The PDK used here is ASAP7 with modified .lib files: the timing, capacitance and power values were changed, while the .lef, .gds and wire RC files are unchanged. All results below are for the modified .lib, and differ from what the original PDK gives.

## config.mk

```make
export PLATFORM = asap7
export DESIGN_NAME = riscv_dmem_responder
export DESIGN_NICKNAME = d
export VERILOG_FILES = /design/src/rtl/riscv_dmem_responder_pkg.sv /design/src/rtl/riscv_dmem_chk.sv /design/src/rtl/riscv_dmem_responder.sv
export SDC_FILE = /design/constraint.sdc
export NUM_CORES = 1
export LEC_CHECK = 0
export BC_NLDM_LIB_FILES = /design/modified/asap7sc7p5t_AO_RVT_FF_nldm_211120.lib /design/modified/asap7sc7p5t_INVBUF_RVT_FF_nldm_220122.lib /design/modified/asap7sc7p5t_OA_RVT_FF_nldm_211120.lib /design/modified/asap7sc7p5t_SIMPLE_RVT_FF_nldm_211120.lib /design/modified/asap7sc7p5t_SEQ_RVT_FF_nldm_220123.lib
export BUFFER_PORTS_ARGS = -buffer_cell BUFx2_ASAP7_75t_R
export CAP_MARGIN = 5
export CORE_MARGIN = 2.5
export CORE_UTILIZATION = 38
export CORNER = BC
export DETAILED_ROUTE_END_ITERATION = 12
export GPL_TIMING_DRIVEN = 0
export PLACE_DENSITY = 0.62
export SKIP_CTS_REPAIR_TIMING = 1
export SLEW_MARGIN = 25
export SYNTH_ARGS = -nofsm -noshare
export SYNTH_HDL_FRONTEND = slang
export SYNTH_SLANG_ARGS = --single-unit
```

## constraint.sdc

```tcl
# times in ps, capacitances in fF
create_clock -name clk -period 298 [get_ports clk]
set_input_delay 59.6 -clock clk [delete_from_list [all_inputs] [get_ports clk]]
set_output_delay 59.6 -clock clk [all_outputs]
set_load 2 [all_outputs]
```

## src/rtl/riscv_dmem_responder_pkg.sv

```systemverilog
// Shared core definitions used by the data-memory responder.
//   biu_size_t : access size encoding driven by the load/store unit
//   WAIT_CNT_W : width of the post-access wait-state counter (0..15 waits)
package riscv_dmem_responder_pkg;

    typedef enum logic [2:0] {
        BYTE       = 3'd0,
        HWORD      = 3'd1,
        WORD       = 3'd2,
        DWORD      = 3'd3,
        UNDEF_SIZE = 3'd7
    } biu_size_t;

    localparam int WAIT_CNT_W = 4;

endpackage

```

## src/rtl/riscv_dmem_chk.sv

```systemverilog
// Combinational request checker for the data-memory responder.
// Inputs : adr_i (byte address), size_i (access size)
// Outputs: misaligned_o, page_fault_o (address outside the SRAM window),
//          be_o (byte enables within the SRAM word), wadr_o (SRAM word address)
module riscv_dmem_chk
    import riscv_dmem_responder_pkg::*;
#(
    parameter int              XLEN     = 32,
    parameter int              ADR_BITS = 12,
    parameter logic [XLEN-1:0] BASE_ADR = '0
) (
    input  logic [XLEN-1:0]     adr_i,
    input  biu_size_t           size_i,
    output logic                misaligned_o,
    output logic                page_fault_o,
    output logic [XLEN/8-1:0]   be_o,
    output logic [ADR_BITS-1:0] wadr_o
);
    localparam int BEW  = XLEN / 8;
    localparam int OFFW = $clog2(BEW);
    // Window size in bytes, one bit wider so it cannot overflow.
    localparam logic [XLEN:0] WIN = (XLEN+1)'(BEW) << ADR_BITS;

    logic [XLEN-1:0] off;
    logic [BEW-1:0]  mask;

    // Subtraction wraps, so addresses below BASE_ADR land far above the window.
    assign off          = adr_i - BASE_ADR;
    assign page_fault_o = {1'b0, off} >= WIN;
    assign wadr_o       = off[OFFW +: ADR_BITS];
    assign be_o         = mask << adr_i[OFFW-1:0];

    always_comb begin
        mask         = '0;
        misaligned_o = 1'b1;
        case (size_i)
            BYTE:  begin mask = BEW'(1);     misaligned_o = 1'b0;          end
            HWORD: begin mask = BEW'(3);     misaligned_o = adr_i[0];      end
            WORD:  begin mask = BEW'(4'hF);  misaligned_o = |adr_i[1:0];   end
            // Doubleword accesses only exist on a 64-bit datapath.
            DWORD: begin mask = BEW'(8'hFF); misaligned_o = (XLEN == 64) ? |adr_i[2:0] : 1'b1; end
            default: ;
        endcase
    end

endmodule

```

## src/rtl/riscv_dmem_responder.sv

```systemverilog
// Data-memory responder between the load/store unit and the tightly-coupled
// data SRAM. One access in flight; faults are answered without an SRAM cycle.
// Ports:
//   clk, rstn                         clock, async active-low reset
//   dmem_req_i/we_i/adr_i/d_i/size_i  request from the core (sampled in IDLE)
//   dmem_ack_o/q_o                    one-cycle completion pulse and load data
//   dmem_misaligned_o/page_fault_o    fault flags, valid with ack
//   sram_ce_o/we_o/be_o/adr_o/d_o     synchronous SRAM command
//   sram_q_i                          SRAM read data, valid cycle after ce
module riscv_dmem_responder
    import riscv_dmem_responder_pkg::*;
#(
    parameter int              XLEN        = 32,
    parameter int              ADR_BITS    = 12,
    parameter logic [XLEN-1:0] BASE_ADR    = '0,
    parameter int              WAIT_STATES = 0
) (
    input  logic                clk,
    input  logic                rstn,
    input  logic                dmem_req_i,
    input  logic                dmem_we_i,
    input  logic [XLEN-1:0]     dmem_adr_i,
    input  logic [XLEN-1:0]     dmem_d_i,
    input  biu_size_t           dmem_size_i,
    output logic                dmem_ack_o,
    output logic [XLEN-1:0]     dmem_q_o,
    output logic                dmem_misaligned_o,
    output logic                dmem_page_fault_o,
    output logic                sram_ce_o,
    output logic                sram_we_o,
    output logic [XLEN/8-1:0]   sram_be_o,
    output logic [ADR_BITS-1:0] sram_adr_o,
    output logic [XLEN-1:0]     sram_d_o,
    input  logic [XLEN-1:0]     sram_q_i
);
    typedef enum logic [2:0] {S_IDLE, S_ACCESS, S_CAPTURE, S_WAIT, S_RESP} state_e;

    state_e                state_q, state_d;
    logic                  we_q, we_d;
    logic [XLEN-1:0]       data_q, data_d;
    logic [WAIT_CNT_W-1:0] cnt_q, cnt_d;
    logic                  ack_q, ack_d, mis_q, mis_d, pf_q, pf_d;
    logic [XLEN-1:0]       q_q, q_d;
    logic                  ce_q, ce_d, swe_q, swe_d;
    logic [XLEN/8-1:0]     be_q, be_d;
    logic [ADR_BITS-1:0]   sadr_q, sadr_d;
    logic [XLEN-1:0]       sd_q, sd_d;

    logic                  chk_mis, chk_pf;
    logic [XLEN/8-1:0]     chk_be;
    logic [ADR_BITS-1:0]   chk_wadr;

    riscv_dmem_chk #(.XLEN(XLEN), .ADR_BITS(ADR_BITS), .BASE_ADR(BASE_ADR)) u_chk (
        .adr_i        (dmem_adr_i),
        .size_i       (dmem_size_i),
        .misaligned_o (chk_mis),
        .page_fault_o (chk_pf),
        .be_o         (chk_be),
        .wadr_o       (chk_wadr)
    );

    always_ff @(posedge clk or negedge rstn) begin
        if (!rstn) begin
            state_q <= S_IDLE;
            we_q    <= 1'b0;
            data_q  <= '0;
            cnt_q   <= '0;
            ack_q   <= 1'b0;
            mis_q   <= 1'b0;
            pf_q    <= 1'b0;
            q_q     <= '0;
            ce_q    <= 1'b0;
            swe_q   <= 1'b0;
            be_q    <= '0;
            sadr_q  <= '0;
            sd_q    <= '0;
        end else begin
            state_q <= state_d;
            we_q    <= we_d;
            data_q  <= data_d;
            cnt_q   <= cnt_d;
            ack_q   <= ack_d;
            mis_q   <= mis_d;
            pf_q    <= pf_d;
            q_q     <= q_d;
            ce_q    <= ce_d;
            swe_q   <= swe_d;
            be_q    <= be_d;
            sadr_q  <= sadr_d;
            sd_q    <= sd_d;
        end
    end

    // Outputs are registered, so each branch computes what the outputs must
    // show in the state being entered.
    always_comb begin
        state_d = state_q;
        we_d    = we_q;
        data_d  = data_q;
        cnt_d   = cnt_q;
        ack_d   = 1'b0;
        mis_d   = 1'b0;
        pf_d    = 1'b0;
        q_d     = '0;
        ce_d    = 1'b0;
        swe_d   = 1'b0;
        be_d    = '0;
        sadr_d  = sadr_q;
        sd_d    = sd_q;
        case (state_q)
            S_IDLE: begin
                if (dmem_req_i) begin
                    we_d = dmem_we_i;
                    if (chk_mis || chk_pf) begin
                        state_d = S_RESP;
                        ack_d   = 1'b1;
                        mis_d   = chk_mis;
                        pf_d    = chk_pf & ~chk_mis;
                    end else begin
                        // Address and data go straight into the SRAM command
                        // registers; they double as the request latch.
                        state_d = S_ACCESS;
                        ce_d    = 1'b1;
                        swe_d   = dmem_we_i;
                        be_d    = chk_be;
                        sadr_d  = chk_wadr;
                        sd_d    = dmem_d_i;
                    end
                end
            end
            S_ACCESS: state_d = S_CAPTURE;
            S_CAPTURE: begin
                data_d = we_q ? '0 : sram_q_i;
                if (WAIT_STATES > 0) begin
                    state_d = S_WAIT;
                    cnt_d   = WAIT_CNT_W'(WAIT_STATES - 1);
                end else begin
                    state_d = S_RESP;
                    ack_d   = 1'b1;
                    q_d     = we_q ? '0 : sram_q_i;
                end
            end
            S_WAIT: begin
                if (cnt_q == '0) begin
                    state_d = S_RESP;
                    ack_d   = 1'b1;
                    q_d     = data_q;
                end else begin
                    cnt_d = cnt_q - 1'b1;
                end
            end
            S_RESP:  state_d = S_IDLE;
            default: state_d = S_IDLE;
        endcase
    end

    assign dmem_ack_o        = ack_q;
    assign dmem_q_o          = q_q;
    assign dmem_misaligned_o = mis_q;
    assign dmem_page_fault_o = pf_q;
    assign sram_ce_o         = ce_q;
    assign sram_we_o         = swe_q;
    assign sram_be_o         = be_q;
    assign sram_adr_o        = sadr_q;
    assign sram_d_o          = sd_q;

endmodule
```

## asap7_excerpts/config.mk

```make
# From asap7/config.mk (excerpt)
# The design's config.mk overrides what is set with ?=.
export DONT_USE_CELLS          = *x1p*_ASAP7* *xp*_ASAP7*
export DONT_USE_CELLS          += SDF* ICG*
export MIN_ROUTING_LAYER       ?= M2
export MIN_CLK_ROUTING_LAYER   ?= M4
export MAX_ROUTING_LAYER       ?= M7
```

## asap7_excerpts/tech.lef

```lef
# From asap7/lef/asap7_tech_1x_201209.lef (excerpt)
LAYER M1
  TYPE ROUTING ;
  DIRECTION VERTICAL ;
  PITCH 0.036 ;
  WIDTH 0.018 ;
END M1
LAYER M2
  TYPE ROUTING ;
  DIRECTION HORIZONTAL ;
  WIDTH 0.018 ;
  PITCH 0.045 0.036 ;
END M2
LAYER M3
  TYPE ROUTING ;
  DIRECTION VERTICAL ;
  PITCH 0.036 ;
  WIDTH 0.018 ;
END M3
LAYER M4
  TYPE ROUTING ;
  DIRECTION HORIZONTAL ;
  PITCH 0.048 ;
  WIDTH 0.024 ;
END M4
LAYER M5
  TYPE ROUTING ;
  DIRECTION VERTICAL ;
  PITCH 0.048 ;
  WIDTH 0.024 ;
END M5
LAYER M6
  TYPE ROUTING ;
  DIRECTION HORIZONTAL ;
  PITCH 0.064 ;
  WIDTH 0.032 ;
END M6
LAYER M7
  TYPE ROUTING ;
  DIRECTION VERTICAL ;
  PITCH 0.064 ;
  WIDTH 0.032 ;
  TYPE ROUTING ;
  DIRECTION VERTICAL ;
END M7
# From asap7/lef/asap7sc7p5t_28_R_1x_220121a.lef (excerpt)
SITE asap7sc7p5t
  CLASS CORE ;
  SIZE 0.054 BY 0.270 ;
END asap7sc7p5t
```

## asap7_excerpts/setRC.tcl

```tcl
# From asap7/setRC.tcl (excerpt)
# kohm/um and fF/um, for estimates until the routed wires are extracted.
set_layer_rc -layer M2 -resistance 4.62311E-02 -capacitance 1.84542E-01
set_layer_rc -layer M3 -resistance 3.63251E-02 -capacitance 1.53955E-01
set_layer_rc -layer M4 -resistance 2.03083E-02 -capacitance 1.89434E-01
set_layer_rc -layer M5 -resistance 1.93005E-02 -capacitance 1.71593E-01
set_layer_rc -layer M6 -resistance 1.18619E-02 -capacitance 1.76146E-01
set_layer_rc -layer M7 -resistance 1.25311E-02 -capacitance 1.47030E-01
set_wire_rc -signal -resistance 3.23151E-02 -capacitance 1.73323E-01
set_wire_rc -clock -resistance 5.13971E-02 -capacitance 1.44549E-01
```

## asap7_excerpts/modified/cells.lib

```liberty
/* modified .lib (not the original values) */
/* An excerpt, not the whole library; the values are the modified ones that the flow read. Cells:
   for some kinds of gate, the type with the most instances after synthesis of run 1. Some cells of
   the worst setup path after synthesis of run 1 are included. Some of that path's arcs have their
   delay table, with only the index points near the path's slews and loads. The other tables are
   samples, cut to their first index points. All files have the units and conditions of the first.
   Other cells, attributes and tables are omitted. */
/* /design/modified/asap7sc7p5t_AO_RVT_FF_nldm_211120.lib (modified) */
library (asap7sc7p5t_AO_RVT_FF_nldm_211120) {
  delay_model : table_lookup;
  capacitive_load_unit (1,ff);
  leakage_power_unit : "1pW";
  time_unit : "1ps";
  voltage_unit : "1V";
  nom_voltage : 0.77;
  lu_table_template (delay_template_7x7_x1) {
    variable_1 : input_net_transition;
    variable_2 : total_output_net_capacitance;
  }
  cell (AO21x1_ASAP7_75t_R) {
    area : 0.08748;
    leakage_power () {
      value : 39.3672;
    }
    pin (Y) {
      direction : output;
      function : "(A1 * A2) + (B)";
      timing () {
        related_pin : "A1";
        timing_sense : positive_unate;
        timing_type : combinational;
        cell_rise (delay_template_7x7_x1) {
          index_1 ("5, 10, 20");
          index_2 ("0.72, 1.44");
          values ( \
            "21.2885, 25.2158", \
            "22.8043, 26.738", \
            "25.3141, 29.3197" \
          );
        }
      }
    }
    pin (A1) {
      direction : input;
      capacitance : 0.613808;
    }
    pin (A2) {
      direction : input;
      capacitance : 0.627831;
    }
    pin (B) {
      direction : input;
      capacitance : 0.628118;
    }
  }
}
/* /design/modified/asap7sc7p5t_INVBUF_RVT_FF_nldm_220122.lib (modified) */
library (asap7sc7p5t_INVBUF_RVT_FF_nldm_211120) {
  lu_table_template (delay_template_7x7_x1) {
    variable_1 : input_net_transition;
    variable_2 : total_output_net_capacitance;
  }
  power_lut_template (power_template_7x7_x1) {
    variable_1 : input_transition_time;
    variable_2 : total_output_net_capacitance;
  }
  cell (BUFx2_ASAP7_75t_R) {
    area : 0.0729;
    leakage_power () {
      value : 51.3174;
    }
    pin (Y) {
      direction : output;
      function : "A";
      timing () {
        related_pin : "A";
        timing_sense : positive_unate;
        timing_type : combinational;
        cell_rise (delay_template_7x7_x1) {
          index_1 ("5, 10, 20");
          index_2 ("1.44, 2.88");
          values ( \
            "13.8596, 16.3575", \
            "15.525, 18.0165", \
            "18.4763, 20.9522" \
          );
        }
      }
    }
    pin (A) {
      direction : input;
      capacitance : 0.842481;
    }
  }
  cell (INVx1_ASAP7_75t_R) {
    area : 0.04374;
    leakage_power () {
      value : 14.6773;
    }
    pin (Y) {
      direction : output;
      function : "!A";
      internal_power () {
        related_pin : "A";
        rise_power (power_template_7x7_x1) {
          index_1 ("5, 10, 20");
          index_2 ("0.72, 1.44, 2.88");
          values ( \
            "0.140503, 0.144705, 0.148153", \
            "0.13528, 0.137809, 0.140369", \
            "0.137104, 0.138092, 0.138917" \
          );
        }
      }
    }
    pin (A) {
      direction : input;
      capacitance : 0.683716;
    }
  }
  cell (INVx8_ASAP7_75t_R) {
    area : 0.1458;
    pin (Y) {
      direction : output;
      function : "!A";
      timing () {
        related_pin : "A";
        timing_sense : negative_unate;
        timing_type : combinational;
        cell_rise (delay_template_7x7_x1) {
          index_1 ("20, 40, 80, 160");
          index_2 ("5.76, 11.52, 23.04");
          values ( \
            "12.313, 16.5725, 23.3147", \
            "16.2278, 21.8532, 30.7541", \
            "21.676, 29.3852, 41.1192", \
            "29.6669, 39.7008, 55.4682" \
          );
        }
      }
    }
    pin (A) {
      direction : input;
      capacitance : 5.12139;
    }
  }
}
/* /design/modified/asap7sc7p5t_OA_RVT_FF_nldm_211120.lib (modified) */
library (asap7sc7p5t_OA_RVT_FF_nldm_211120) {
  lu_table_template (delay_template_7x7_x1) {
    variable_1 : input_net_transition;
    variable_2 : total_output_net_capacitance;
  }
  cell (OA21x2_ASAP7_75t_R) {
    area : 0.10206;
    leakage_power () {
      value : 103.002;
    }
    pin (Y) {
      direction : output;
      function : "(A1 * B) + (A2 * B)";
      timing () {
        related_pin : "A1";
        timing_sense : positive_unate;
        timing_type : combinational;
        cell_rise (delay_template_7x7_x1) {
          index_1 ("5, 10, 20");
          index_2 ("1.44, 2.88");
          values ( \
            "17.3581, 20.1666", \
            "18.9801, 21.7892", \
            "22.0898, 24.87" \
          );
        }
      }
    }
    pin (A1) {
      direction : input;
      capacitance : 0.698743;
    }
    pin (A2) {
      direction : input;
      capacitance : 0.732794;
    }
    pin (B) {
      direction : input;
      capacitance : 0.719043;
    }
  }
}
/* /design/modified/asap7sc7p5t_SIMPLE_RVT_FF_nldm_211120.lib (modified) */
library (asap7sc7p5t_SIMPLE_RVT_FF_nldm_250407) {
  lu_table_template (delay_template_7x7) {
    variable_1 : input_net_transition;
    variable_2 : total_output_net_capacitance;
  }
  power_lut_template (power_template_7x7) {
    variable_1 : input_transition_time;
    variable_2 : total_output_net_capacitance;
  }
  cell (AND3x2_ASAP7_75t_R) {
    area : 0.10206;
    pin (Y) {
      direction : output;
      function : "(A * B * C)";
      timing () {
        related_pin : "B";
        timing_sense : positive_unate;
        timing_type : combinational;
        cell_rise (delay_template_7x7) {
          index_1 ("10, 20, 40");
          index_2 ("1.44, 2.88");
          values ( \
            "35.84, 40.7323", \
            "39.1819, 44.0731", \
            "44.7176, 49.7042" \
          );
        }
      }
    }
    pin (A) {
      direction : input;
      capacitance : 0.647585;
    }
    pin (B) {
      direction : input;
      capacitance : 0.606212;
    }
    pin (C) {
      direction : input;
      capacitance : 0.639063;
    }
  }
  cell (AND5x1_ASAP7_75t_R) {
    area : 0.11664;
    cell_leakage_power : 27.8792;
    leakage_power () {
      value : 27.8792;
    }
    pin (Y) {
      direction : output;
      function : "(A * B * C * D * E)";
      internal_power () {
        related_pin : "E";
        rise_power (power_template_7x7) {
          index_1 ("5, 10, 20");
          index_2 ("5.76, 11.52, 23.04");
          values ( \
            "0.280073, 0.281375, 0.274451", \
            "0.275608, 0.276083, 0.271067", \
            "0.270465, 0.272282, 0.26514" \
          );
        }
      }
    }
    pin (A) {
      direction : input;
      capacitance : 0.560123;
    }
    pin (B) {
      direction : input;
      capacitance : 0.515829;
    }
    pin (C) {
      direction : input;
      capacitance : 0.51443;
    }
    pin (D) {
      direction : input;
      capacitance : 0.514111;
    }
    pin (E) {
      direction : input;
      capacitance : 0.554801;
    }
  }
  cell (NAND2x1_ASAP7_75t_R) {
    area : 0.08748;
    cell_leakage_power : 48.195;
    leakage_power () {
      value : 48.195;
    }
    pin (Y) {
      direction : output;
      function : "(!A) + (!B)";
      timing () {
        related_pin : "A";
        timing_sense : negative_unate;
        timing_type : combinational;
        cell_rise (delay_template_7x7) {
          index_1 ("5, 10");
          index_2 ("0.72, 1.44, 2.88");
          values ( \
            "9.69368, 12.1965, 17.0616", \
            "11.7425, 14.2603, 19.1585" \
          );
        }
      }
    }
    pin (A) {
      direction : input;
      capacitance : 1.5861;
    }
    pin (B) {
      direction : input;
      capacitance : 1.58841;
    }
  }
  cell (NOR2x1_ASAP7_75t_R) {
    area : 0.08748;
    cell_leakage_power : 32.111;
    leakage_power () {
      value : 32.111;
    }
    pin (Y) {
      direction : output;
      function : "(!A * !B)";
      timing () {
        related_pin : "A";
        timing_sense : negative_unate;
        timing_type : combinational;
        cell_rise (delay_template_7x7) {
          index_1 ("5, 10");
          index_2 ("0.72, 1.44, 2.88");
          values ( \
            "7.96274, 10.1797, 14.5158", \
            "9.39302, 11.6807, 16.0385" \
          );
        }
      }
    }
    pin (A) {
      direction : input;
      capacitance : 1.27464;
    }
    pin (B) {
      direction : input;
      capacitance : 1.2919;
    }
  }
  cell (OR3x2_ASAP7_75t_R) {
    area : 0.10206;
    pin (Y) {
      direction : output;
      function : "(A) + (B) + (C)";
      timing () {
        related_pin : "B";
        timing_sense : positive_unate;
        timing_type : combinational;
        cell_fall (delay_template_7x7) {
          index_1 ("10, 20, 40");
          index_2 ("2.88, 5.76");
          values ( \
            "44.8952, 52.4973", \
            "48.4966, 56.103", \
            "55.2967, 62.9933" \
          );
        }
      }
    }
    pin (A) {
      direction : input;
      capacitance : 0.720028;
    }
    pin (B) {
      direction : input;
      capacitance : 0.674447;
    }
    pin (C) {
      direction : input;
      capacitance : 0.707749;
    }
  }
  cell (OR4x1_ASAP7_75t_R) {
    area : 0.10206;
    cell_leakage_power : 60.0953;
    leakage_power () {
      value : 60.0953;
    }
    pin (Y) {
      direction : output;
      function : "(A) + (B) + (C) + (D)";
      timing () {
        related_pin : "D";
        timing_sense : positive_unate;
        timing_type : combinational;
        cell_fall (delay_template_7x7) {
          index_1 ("5, 10");
          index_2 ("0.72, 1.44, 2.88, 5.76");
          values ( \
            "41.0186, 45.6517, 53.23, 65.987", \
            "42.2986, 46.9283, 54.4985, 67.2544" \
          );
        }
      }
    }
    pin (A) {
      direction : input;
      capacitance : 0.722623;
    }
    pin (B) {
      direction : input;
      capacitance : 0.67501;
    }
    pin (C) {
      direction : input;
      capacitance : 0.673567;
    }
    pin (D) {
      direction : input;
      capacitance : 0.693487;
    }
  }
  cell (OR4x2_ASAP7_75t_R) {
    area : 0.11664;
    pin (Y) {
      direction : output;
      function : "(A) + (B) + (C) + (D)";
      timing () {
        related_pin : "D";
        timing_sense : positive_unate;
        timing_type : combinational;
        cell_fall (delay_template_7x7) {
          index_1 ("20, 40, 80");
          index_2 ("5.76, 11.52, 23.04");
          values ( \
            "68.2608, 82.0958, 105.986", \
            "72.5083, 86.3654, 110.249", \
            "79.114, 93.2412, 117.393" \
          );
        }
      }
    }
    pin (A) {
      direction : input;
      capacitance : 0.722648;
    }
    pin (B) {
      direction : input;
      capacitance : 0.675367;
    }
    pin (C) {
      direction : input;
      capacitance : 0.672851;
    }
    pin (D) {
      direction : input;
      capacitance : 0.692687;
    }
  }
  cell (TIEHIx1_ASAP7_75t_R) {
    area : 0.04374;
    cell_leakage_power : 0.761064;
    leakage_power () {
      value : 0.761064;
    }
    pin (H) {
      direction : output;
      function : "1";
    }
  }
  cell (XNOR2x2_ASAP7_75t_R) {
    area : 0.16038;
    cell_leakage_power : 77.1825;
    leakage_power () {
      value : 77.1825;
    }
    pin (Y) {
      direction : output;
      function : "(A * B) + (!A * !B)";
      timing () {
        related_pin : "A";
        timing_sense : non_unate;
        timing_type : combinational;
        cell_rise (delay_template_7x7) {
          index_1 ("5, 10");
          index_2 ("1.44, 2.88");
          values ( \
            "28.8221, 31.9738", \
            "30.4281, 33.5873" \
          );
        }
      }
    }
    pin (A) {
      direction : input;
      capacitance : 1.41773;
    }
    pin (B) {
      direction : input;
      capacitance : 1.32879;
    }
  }
}
/* /design/modified/asap7sc7p5t_SEQ_RVT_FF_nldm_220123.lib (modified) */
library (asap7sc7p5t_SEQ_RVT_FF_nldm_220123) {
  lu_table_template (delay_template_7x7) {
    variable_1 : input_net_transition;
    variable_2 : total_output_net_capacitance;
  }
  power_lut_template (passive_power_template_7x1) {
    variable_1 : input_transition_time;
  }
  cell (DFFASRHQNx1_ASAP7_75t_R) {
    area : 0.37908;
    leakage_power () {
      value : 125.843;
    }
    pin (QN) {
      direction : output;
      function : "IQN";
      timing () {
        related_pin : "CLK";
        timing_sense : non_unate;
        timing_type : rising_edge;
        cell_rise (delay_template_7x7) {
          index_1 ("5, 10, 20");
          index_2 ("0.72, 1.44, 2.88");
          values ( \
            "43.2244, 47.3567, 54.1773", \
            "44.997, 49.1412, 55.9651", \
            "48.1652, 52.3098, 59.1331" \
          );
        }
      }
    }
    pin (CLK) {
      direction : input;
      capacitance : 0.583656;
      internal_power () {
        when : "(!D * !RESETN * !SETN * !QN)";
        rise_power (passive_power_template_7x1) {
          index_1 ("5, 10");
          values ( \
            "0.284325, 0.280211" \
          );
        }
      }
    }
    pin (D) {
      direction : input;
      capacitance : 0.723178;
    }
    pin (RESETN) {
      direction : input;
      capacitance : 0.931374;
    }
    pin (SETN) {
      direction : input;
      capacitance : 1.35077;
    }
    ff (IQN,IQNN) {
      clear : "!SETN";
      clocked_on : "CLK";
      next_state : "!D";
      preset : "!RESETN";
    }
  }
}
```

Results with the modified .lib:
* The excerpt's cells in the synthesized netlist of run 1
Instances and area:
- INVx1 | number 126, total area 5.511 um2
- DFFASRHQNx1 | number 125, total area 47.385 um2
- AO21x1 | number 43, total area 3.762 um2
- AND5x1 | number 41, total area 4.782 um2
- BUFx2 | number 32, total area 2.333 um2
- OA21x2 | number 6, total area 0.612 um2
- OR4x1 | number 5, total area 0.510 um2
- NOR2x1 | number 5, total area 0.437 um2
- NAND2x1 | number 4, total area 0.350 um2
- OR4x2 | number 2, total area 0.233 um2
- AND3x2 | number 2, total area 0.204 um2
- XNOR2x2 | number 1, total area 0.160 um2
- INVx8 | number 1, total area 0.146 um2
- OR3x2 | number 1, total area 0.102 um2
- TIEHIx1 | number 1, total area 0.044 um2
- other types (16) | number 96, total area 11.489 um2
- total | number 491, total area 78.061 um2

* Slew, load and delay along the worst setup path after synthesis of run 1
Ideal clock, no wire load.
Start of the path: kind input-to-reg, input arrival 59.6 ps
Arcs:
- OR4x1 | timing arc D->Y, edge in and out fall->fall, input transition 0.0 ps, fanout 2, load capacitance 2.31 fF, cell delay 48.9 ps
- OR3x2 | timing arc B->Y, edge in and out fall->fall, input transition 28.9 ps, fanout 6, load capacitance 3.87 fF, cell delay 54.1 ps
- OR4x2 | timing arc D->Y, edge in and out fall->fall, input transition 26.7 ps, fanout 6, load capacitance 13.51 fF, cell delay 87.7 ps
- INVx8 | timing arc A->Y, edge in and out fall->rise, input transition 67.7 ps, fanout 9, load capacitance 6.11 fF, cell delay 20.4 ps
- AND3x2 | timing arc B->Y, edge in and out rise->rise, input transition 25.3 ps, fanout 1, load capacitance 0.72 fF, cell delay 38.2 ps
End of the path: arrival time 309.0 ps, data required time 280.1 ps, slack -28.9 ps

Results with the modified .lib:
==> results.sh, run 1 <==
export IMPL_ys_top_cells_by_area="DFFASRHQNx1 (61%), INVx1 (7.1%), AND5x1 (6.1%)"
export IMPL_clkSinkCount=125
export IMPL_syn_inst=491
export IMPL_design_die_area_sq_um=374
export IMPL_cp_max_fo=10
export IMPL_final_period_utilization=0.995
export IMPL_route_layer_m2_wl_microns=721
export IMPL_wl_per_cell_microns=2.26
export IMPL_layout_common_cells="BUFx2 (222), DFFASRHQNx1 (125), TIEHIx1 (125)"
export IMPL_r2r_cells=6
export IMPL_ys_warnings_count=1
export IMPL_drtPass1Iterations=4
export IMPL_drv_slew=0
export IMPL_grt_pass1_vias=5699
export IMPL_rows=52
export IMPL_synth_xor_area_frac=0.00205
export IMPL_dp_hpwl_microns=1690
export IMPL_fmax_ghz=3.37
export IMPL_rr_startpoint="state_q[0]"
export IMPL_netlist_area_leader_share=0.607
export IMPL_r2r_end="sram_d_o[28]"
export IMPL_status="finished, final reports clean"
export IMPL_cp_end_kind="flip-flop"
export IMPL_synth_fa_ha_area_frac=0
export IMPL_finalSetupViolCount=0
export IMPL_wl_microns=2150
export IMPL_synth_compound_area_frac=0.170
export IMPL_avgSynthCellArea_sq_um=0.159
export IMPL_grt_overflow=0
export IMPL_start_util=0.390
export IMPL_final_hold_viol_count=0
export IMPL_core_area_sq_um=200
export IMPL_io_pins=188
export IMPL_r2r_slack_ps=2
export IMPL_ys_ff_latch=125
export IMPL_dr_first_iter_drc_count=140
export IMPL_worstPathRequired_ps=368
export IMPL_track_usage=0.0679
export IMPL_viasPerCell=6.45
export IMPL_slew_headroom=0.681
export IMPL_rsz0062_at_grt="true"
export IMPL_hp_start="sram_q_i[8]"
export IMPL_p_leak_nw=29.7
export IMPL_irDropWorstVdd_uv=3790
export IMPL_clk_pin_slew_worst_paths_ps=14
export IMPL_clk_insertion_delay_late_ps=78
export IMPL_numCtsBuffers=17
export IMPL_ctsLongestPathBuffers=2
export IMPL_path_class="flip-flop to flip-flop"
export IMPL_synth_area_leader_cell="DFFASRHQNx1"
export IMPL_cts_tree="done"
export IMPL_die_h_microns=19.3
export IMPL_diodes=0
export IMPL_dr_total_vias=6132
export IMPL_grt_max_degree=50
export IMPL_synth_comb_area_leader="compound AO/OA/AOI/OAI gates"
export IMPL_whs_path_depth=2
export IMPL_crit_arrival_ps=366
export IMPL_drv_cap=0
export IMPL_dr_wl_m3_microns=867
export IMPL_port_buffers=187
export IMPL_skew_ps=4.74
export IMPL_start_kind="flip-flop"
export IMPL_hold_class="primary input to flip-flop"
export IMPL_final_common_cell="BUFx2"
export IMPL_synth_cell_type_count=31
export IMPL_worst_slew_pin_slew_ps=102
export IMPL_drc=0
export IMPL_drive_gt1_frac=0.348
export IMPL_hold_end="data_q[8]"
export IMPL_grt_pass1_wl_microns=3160
export IMPL_syn2layout_area_growth_pct=36.8
export IMPL_finalPower_w=0.00104
export IMPL_seq_area_frac_synth=0.607
export IMPL_synth_simple_area_share=0.110
export IMPL_nets=937
export IMPL_utilization=0.534
export IMPL_place_gp_congestion=0.531
export IMPL_postRouteAntennaNets=0
export IMPL_route_m4_wl_microns=432
export IMPL_cellPowerDensity_mw_per_mm2=9780
export IMPL_period_minus_slack_ps=296
export IMPL_syn_area_sq_um=78.1
export IMPL_cts_root_buf="BUFx4"
export IMPL_die_w_microns=19.3
export IMPL_htree_num_levels=4
-- worst max-delay path: stages (launching register included) --
cell         delay (ps)
DFFASRHQNx1          61
INVx2                16
OR4x2                60
OR4x2                71
BUFx6f               27
BUFx6f               20
AO21x1               30
-- Yosys cell counts --
| cell type | count |
|---|---|
| INVx1 | 126 |
| DFFASRHQNx1 | 125 |
| AO21x1 | 43 |
| AND5x1 | 41 |
| AO22x1 | 32 |
| AO32x1 | 32 |
| BUFx2 | 32 |
| OA21x2 | 6 |
| NOR2x1 | 5 |
| OR4x1 | 5 |
| AND3x1 | 4 |
| BUFx6f | 4 |
| NAND2x1 | 4 |
| OR5x1 | 4 |
| AND2x2 | 3 |
| OR2x2 | 3 |
| OR3x1 | 3 |
| AND3x2 | 2 |
| AO221x1 | 2 |
| AOI21x1 | 2 |
| OA211x2 | 2 |
| OR4x2 | 2 |
| AND4x1 | 1 |
| AO21x2 | 1 |
| INVx8 | 1 |
| NOR3x1 | 1 |
| OAI21x1 | 1 |
| OR3x2 | 1 |
| OR3x4 | 1 |
| TIEHIx1 | 1 |
| XNOR2x2 | 1 |
-- sequential cells by signal (all words and copies together) (netlist names) --
signal and flops:
dmem_misaligned_o 1, we_q 1, sram_we_o 1, sram_d_o 32, dmem_q_o 32, dmem_ack_o 1, cnt_q 4, sram_ce_o 1
dmem_page_fault_o 1, data_q 32, sram_be_o 4, state_q 3, sram_adr_o 12
-- layer usage --
| layer | GRT usage | part of all wire | vias up |
|---|---|---|---|
| M7 | 0 | 0 | - |
| M6 | 0 | 0 | 0 |
| M5 | 0.0260 | 0.057 | 2 |
| M4 | 0.0668 | 0.20 | 82 |
| M3 | 0.115 | 0.40 | 454 |
| M2 | 0.132 | 0.34 | 3327 |
| M1 | - | - | 2267 |
-- power by group --
group | switching, W | internal [W] | total (W)
clock | 0.000320 | 0.000327 | 0.000647
combinational | 0.0000647 | 0.0000367 | 0.000101
sequential | 0.00000227 | 0.000294 | 0.000296
total | 0.000387 | 0.000657 | 0.00104
-- stage by stage --
step                      instances  hold slack [ps]  cell area, sq um  TNS [ps]  setup slack, ps
final                           951             3.60               107         0             1.56
after global routing            951           0.0502               107     -83.8            -4.10
after CTS                       940            -5.49               106     -1805            -35.2
after detailed placement        908             58.2               101     -2861            -58.4
after global placement          906             55.8               100     -2650            -57.6
after floorplan                 615             39.8              83.5      -690            -26.5
-- layout make-up --
cell class,count,area (sq um)
Clock buffer,18,3.48
Multi-Input combinational cell,202,22.2
Buffer,36,2.93
Inverter,127,5.70
Sequential cell,125,47.4
Tie cell,125,5.47
Tap cell,104,3.03
Timing Repair Buffer,200,15.5
Fill cell,1070,93.3
Clock inverter,14,1.09
-- cells by family (layout without fill, tap and decap cells) --
kind of cell,after synthesis,after routing
AOI/OAI and AO/OA,121,121
xor gates and xnor gates,1,1
buffers and inverters,163,395
DFF,125,125
other,1,125
and+or+nand+nor,80,80
-- worst max path at each step --
stage          slack [ps]            to  cells past startpoint      startpoint
4_1_cts               -35  sram_be_o[1]                      5      state_q[1]
2_1_floorplan         -26  sram_be_o[1]                      5  dmem_adr_i[31]
6_report                2  sram_d_o[28]                      6      state_q[0]
5_1_grt                -4  sram_d_o[24]                      6      state_q[0]
3_3_place_gp          -58  sram_be_o[1]                      6  dmem_adr_i[31]
3_5_place_dp          -58  sram_be_o[1]                      6  dmem_adr_i[31]
(Power assumes the default switching activity.)
==> run 2: changes to the inputs <==
Settings changed: CORE_ASPECT_RATIO from default to 1.5.
Results with the modified .lib:
==> results.sh, run 2 (synthesis results as in run 1) <==
export IMPL_ctsLongestPathBuffers=2
export IMPL_numCtsBuffers=17
export IMPL_port_buffers=187
export IMPL_wl_per_cell_microns=2.24
export IMPL_place_gp_congestion=0.557
export IMPL_r2r_slack_ps=9
export IMPL_seq_area_sq_um=47.4
export IMPL_irDropWorstVdd_uv=4120
export IMPL_cp_end_kind="flip-flop"
export IMPL_grt_overflow=0
export IMPL_final_common_cell="BUFx2"
export IMPL_worstPathCellList="INVx2 -> OR4x2 -> OR4x2 -> BUFx6f -> INVx8 -> AND3x2"
export IMPL_drc=0
export IMPL_grt_pass1_vias=5966
export IMPL_clk_insertion_delay_late_ps=78
export IMPL_cts_root_buf="BUFx4"
export IMPL_worstPathRequired_ps=358
export IMPL_placedCellCount=932
export IMPL_io_pins=188
export IMPL_place_area_sq_um=102
export IMPL_wl_microns=2190
export IMPL_cpMaxStageDelayCell="DFFASRHQNx1"
export IMPL_rows=64
export IMPL_drv_slew=0
export IMPL_finalSetupViolCount=0
export IMPL_drtPass1Iterations=4
export IMPL_nets=940
export IMPL_cp_common_cell="OR4x2"
export IMPL_route_m4_wl_microns=428
export IMPL_syn2layout_area_growth_pct=38.5
export IMPL_final_hold_viol_count=0
export IMPL_path_class="flip-flop to flip-flop"
export IMPL_clkSinkCount=125
export IMPL_cp_max_fo=9
export IMPL_postRouteAntennaNets=0
export IMPL_fmax_ghz=3.46
export IMPL_clk_pin_slew_worst_paths_ps=13
export IMPL_drive_gt1_frac=0.349
export IMPL_die_h_microns=22.6
export IMPL_start_kind="flip-flop"
export IMPL_period_minus_slack_ps=289
export IMPL_crit_arrival_ps=349
export IMPL_diodes=0
export IMPL_dr_first_iter_drc_count=194
export IMPL_critPathMaxStageDelay_ps=61
export IMPL_status="finished, final reports clean"
export IMPL_finalNonFillerCells=978
export IMPL_cellPowerDensity_mw_per_mm2=9920
export IMPL_final_period_utilization=0.969
export IMPL_htree_num_levels=4
export IMPL_fillers=1089
export IMPL_multi_input_area_sq_um=22.4
export IMPL_p_leak_nw=29.9
export IMPL_rsz0062_at_grt="false"
export IMPL_grt_pass1_wl_microns=3310
export IMPL_hold_class="primary input to flip-flop"
export IMPL_track_usage=0.0700
export IMPL_viasPerCell=6.22
export IMPL_utilization=0.536
export IMPL_drv_cap=0
export IMPL_design_die_area_sq_um=377
export IMPL_layout_common_cells="BUFx2 (225), INVx1 (125), DFFASRHQNx1 (125), TIEHIx1 (125), AO21x1 (43)"
export IMPL_dr_wl_m3_microns=978
export IMPL_die_w_microns=16.7
export IMPL_route_layer_m2_wl_microns=677
export IMPL_grt_max_degree=47
export IMPL_dp_hpwl_microns=1760
export IMPL_setup_tns_ps=0
export IMPL_hold_ws_ps=3.71
export IMPL_cts_tree="done"
export IMPL_core_area_sq_um=202
export IMPL_dr_total_vias=6084
export IMPL_worst_slew_pin_slew_ps=100
export IMPL_postLayoutCellArea_sq_um=108
export IMPL_skew_ps=4.27
export IMPL_slew_headroom=0.686
export IMPL_start_util=0.387
-- run 2: cell types whose count changed in the layout (fill, tap and decap cells not counted) --
cell	delta
BUFx2	+3
AND5x1	-1
INVx1	+2
AND5x2	+1
INVx4	-3
BUFx4f	+5
INVx5	+1
INVx2	-5
-- run 2: final cells by class --
| class | count | share of cell area |
|---|---|---|
| plain buffers | 36 | 0.0270 |
| clock buffers | 23 | 0.0376 |
| flip-flops and latches | 125 | 0.438 |
| inverters | 127 | 0.0527 |
| multi-input cells | 202 | 0.207 |
| tie cells | 125 | 0.0506 |
| well taps | 128 | 0.0345 |
| clock inverters | 9 | 0.00674 |
| repair buffers | 203 | 0.145 |
-- run 2: where the power goes --
| group | internal [W] | switching (W) |
|---|---|---|
| sequential | 0.000294 | 0.00000231 |
| combinational | 0.0000373 | 0.0000658 |
| clock | 0.000358 | 0.000315 |
-- run 2: final timing paths --
| kind | end | cells past startpoint | from |
|---|---|---|---|
| max in group asynchronous | sram_d_o[30] | 3 | rstn |
| worst max register to register | sram_be_o[1] | 6 | state_q[0] |
| worst max-delay path | sram_be_o[1] | 6 | state_q[0] |
| min in group asynchronous | data_q[9] | 2 | rstn |
| worst min register to register | cnt_q[3] | 1 | cnt_q[3] |
| worst min-delay path | data_q[14] | 2 | sram_q_i[14] |
-- run 2: worst max-delay path, delay by kind of cell, from the launching register on --
family	cells	cell delay [ps]
DFF	1	61
and+or+nand+nor	3	153
buffers and inverters	3	53
-- run 2: layer usage --
metal  GRT usage  up-vias  part of all wire
M1             -     2273                 -
M6             0        0                 0
M7             0        -                 0
M5        0.0274        0             0.047
M2         0.118     3311              0.31
M4        0.0720       70              0.20
M3         0.130      430              0.45
-- run 2: per-stage QoR --
step	total power [W]	setup slack, ps
final	0.00107	9.15
after global routing	0.00111	1.32
after CTS	0.00108	-38.9
after detailed placement	0.000402	-58.6
after global placement	0.000396	-56.9
after floorplan	0.000345	-26.5
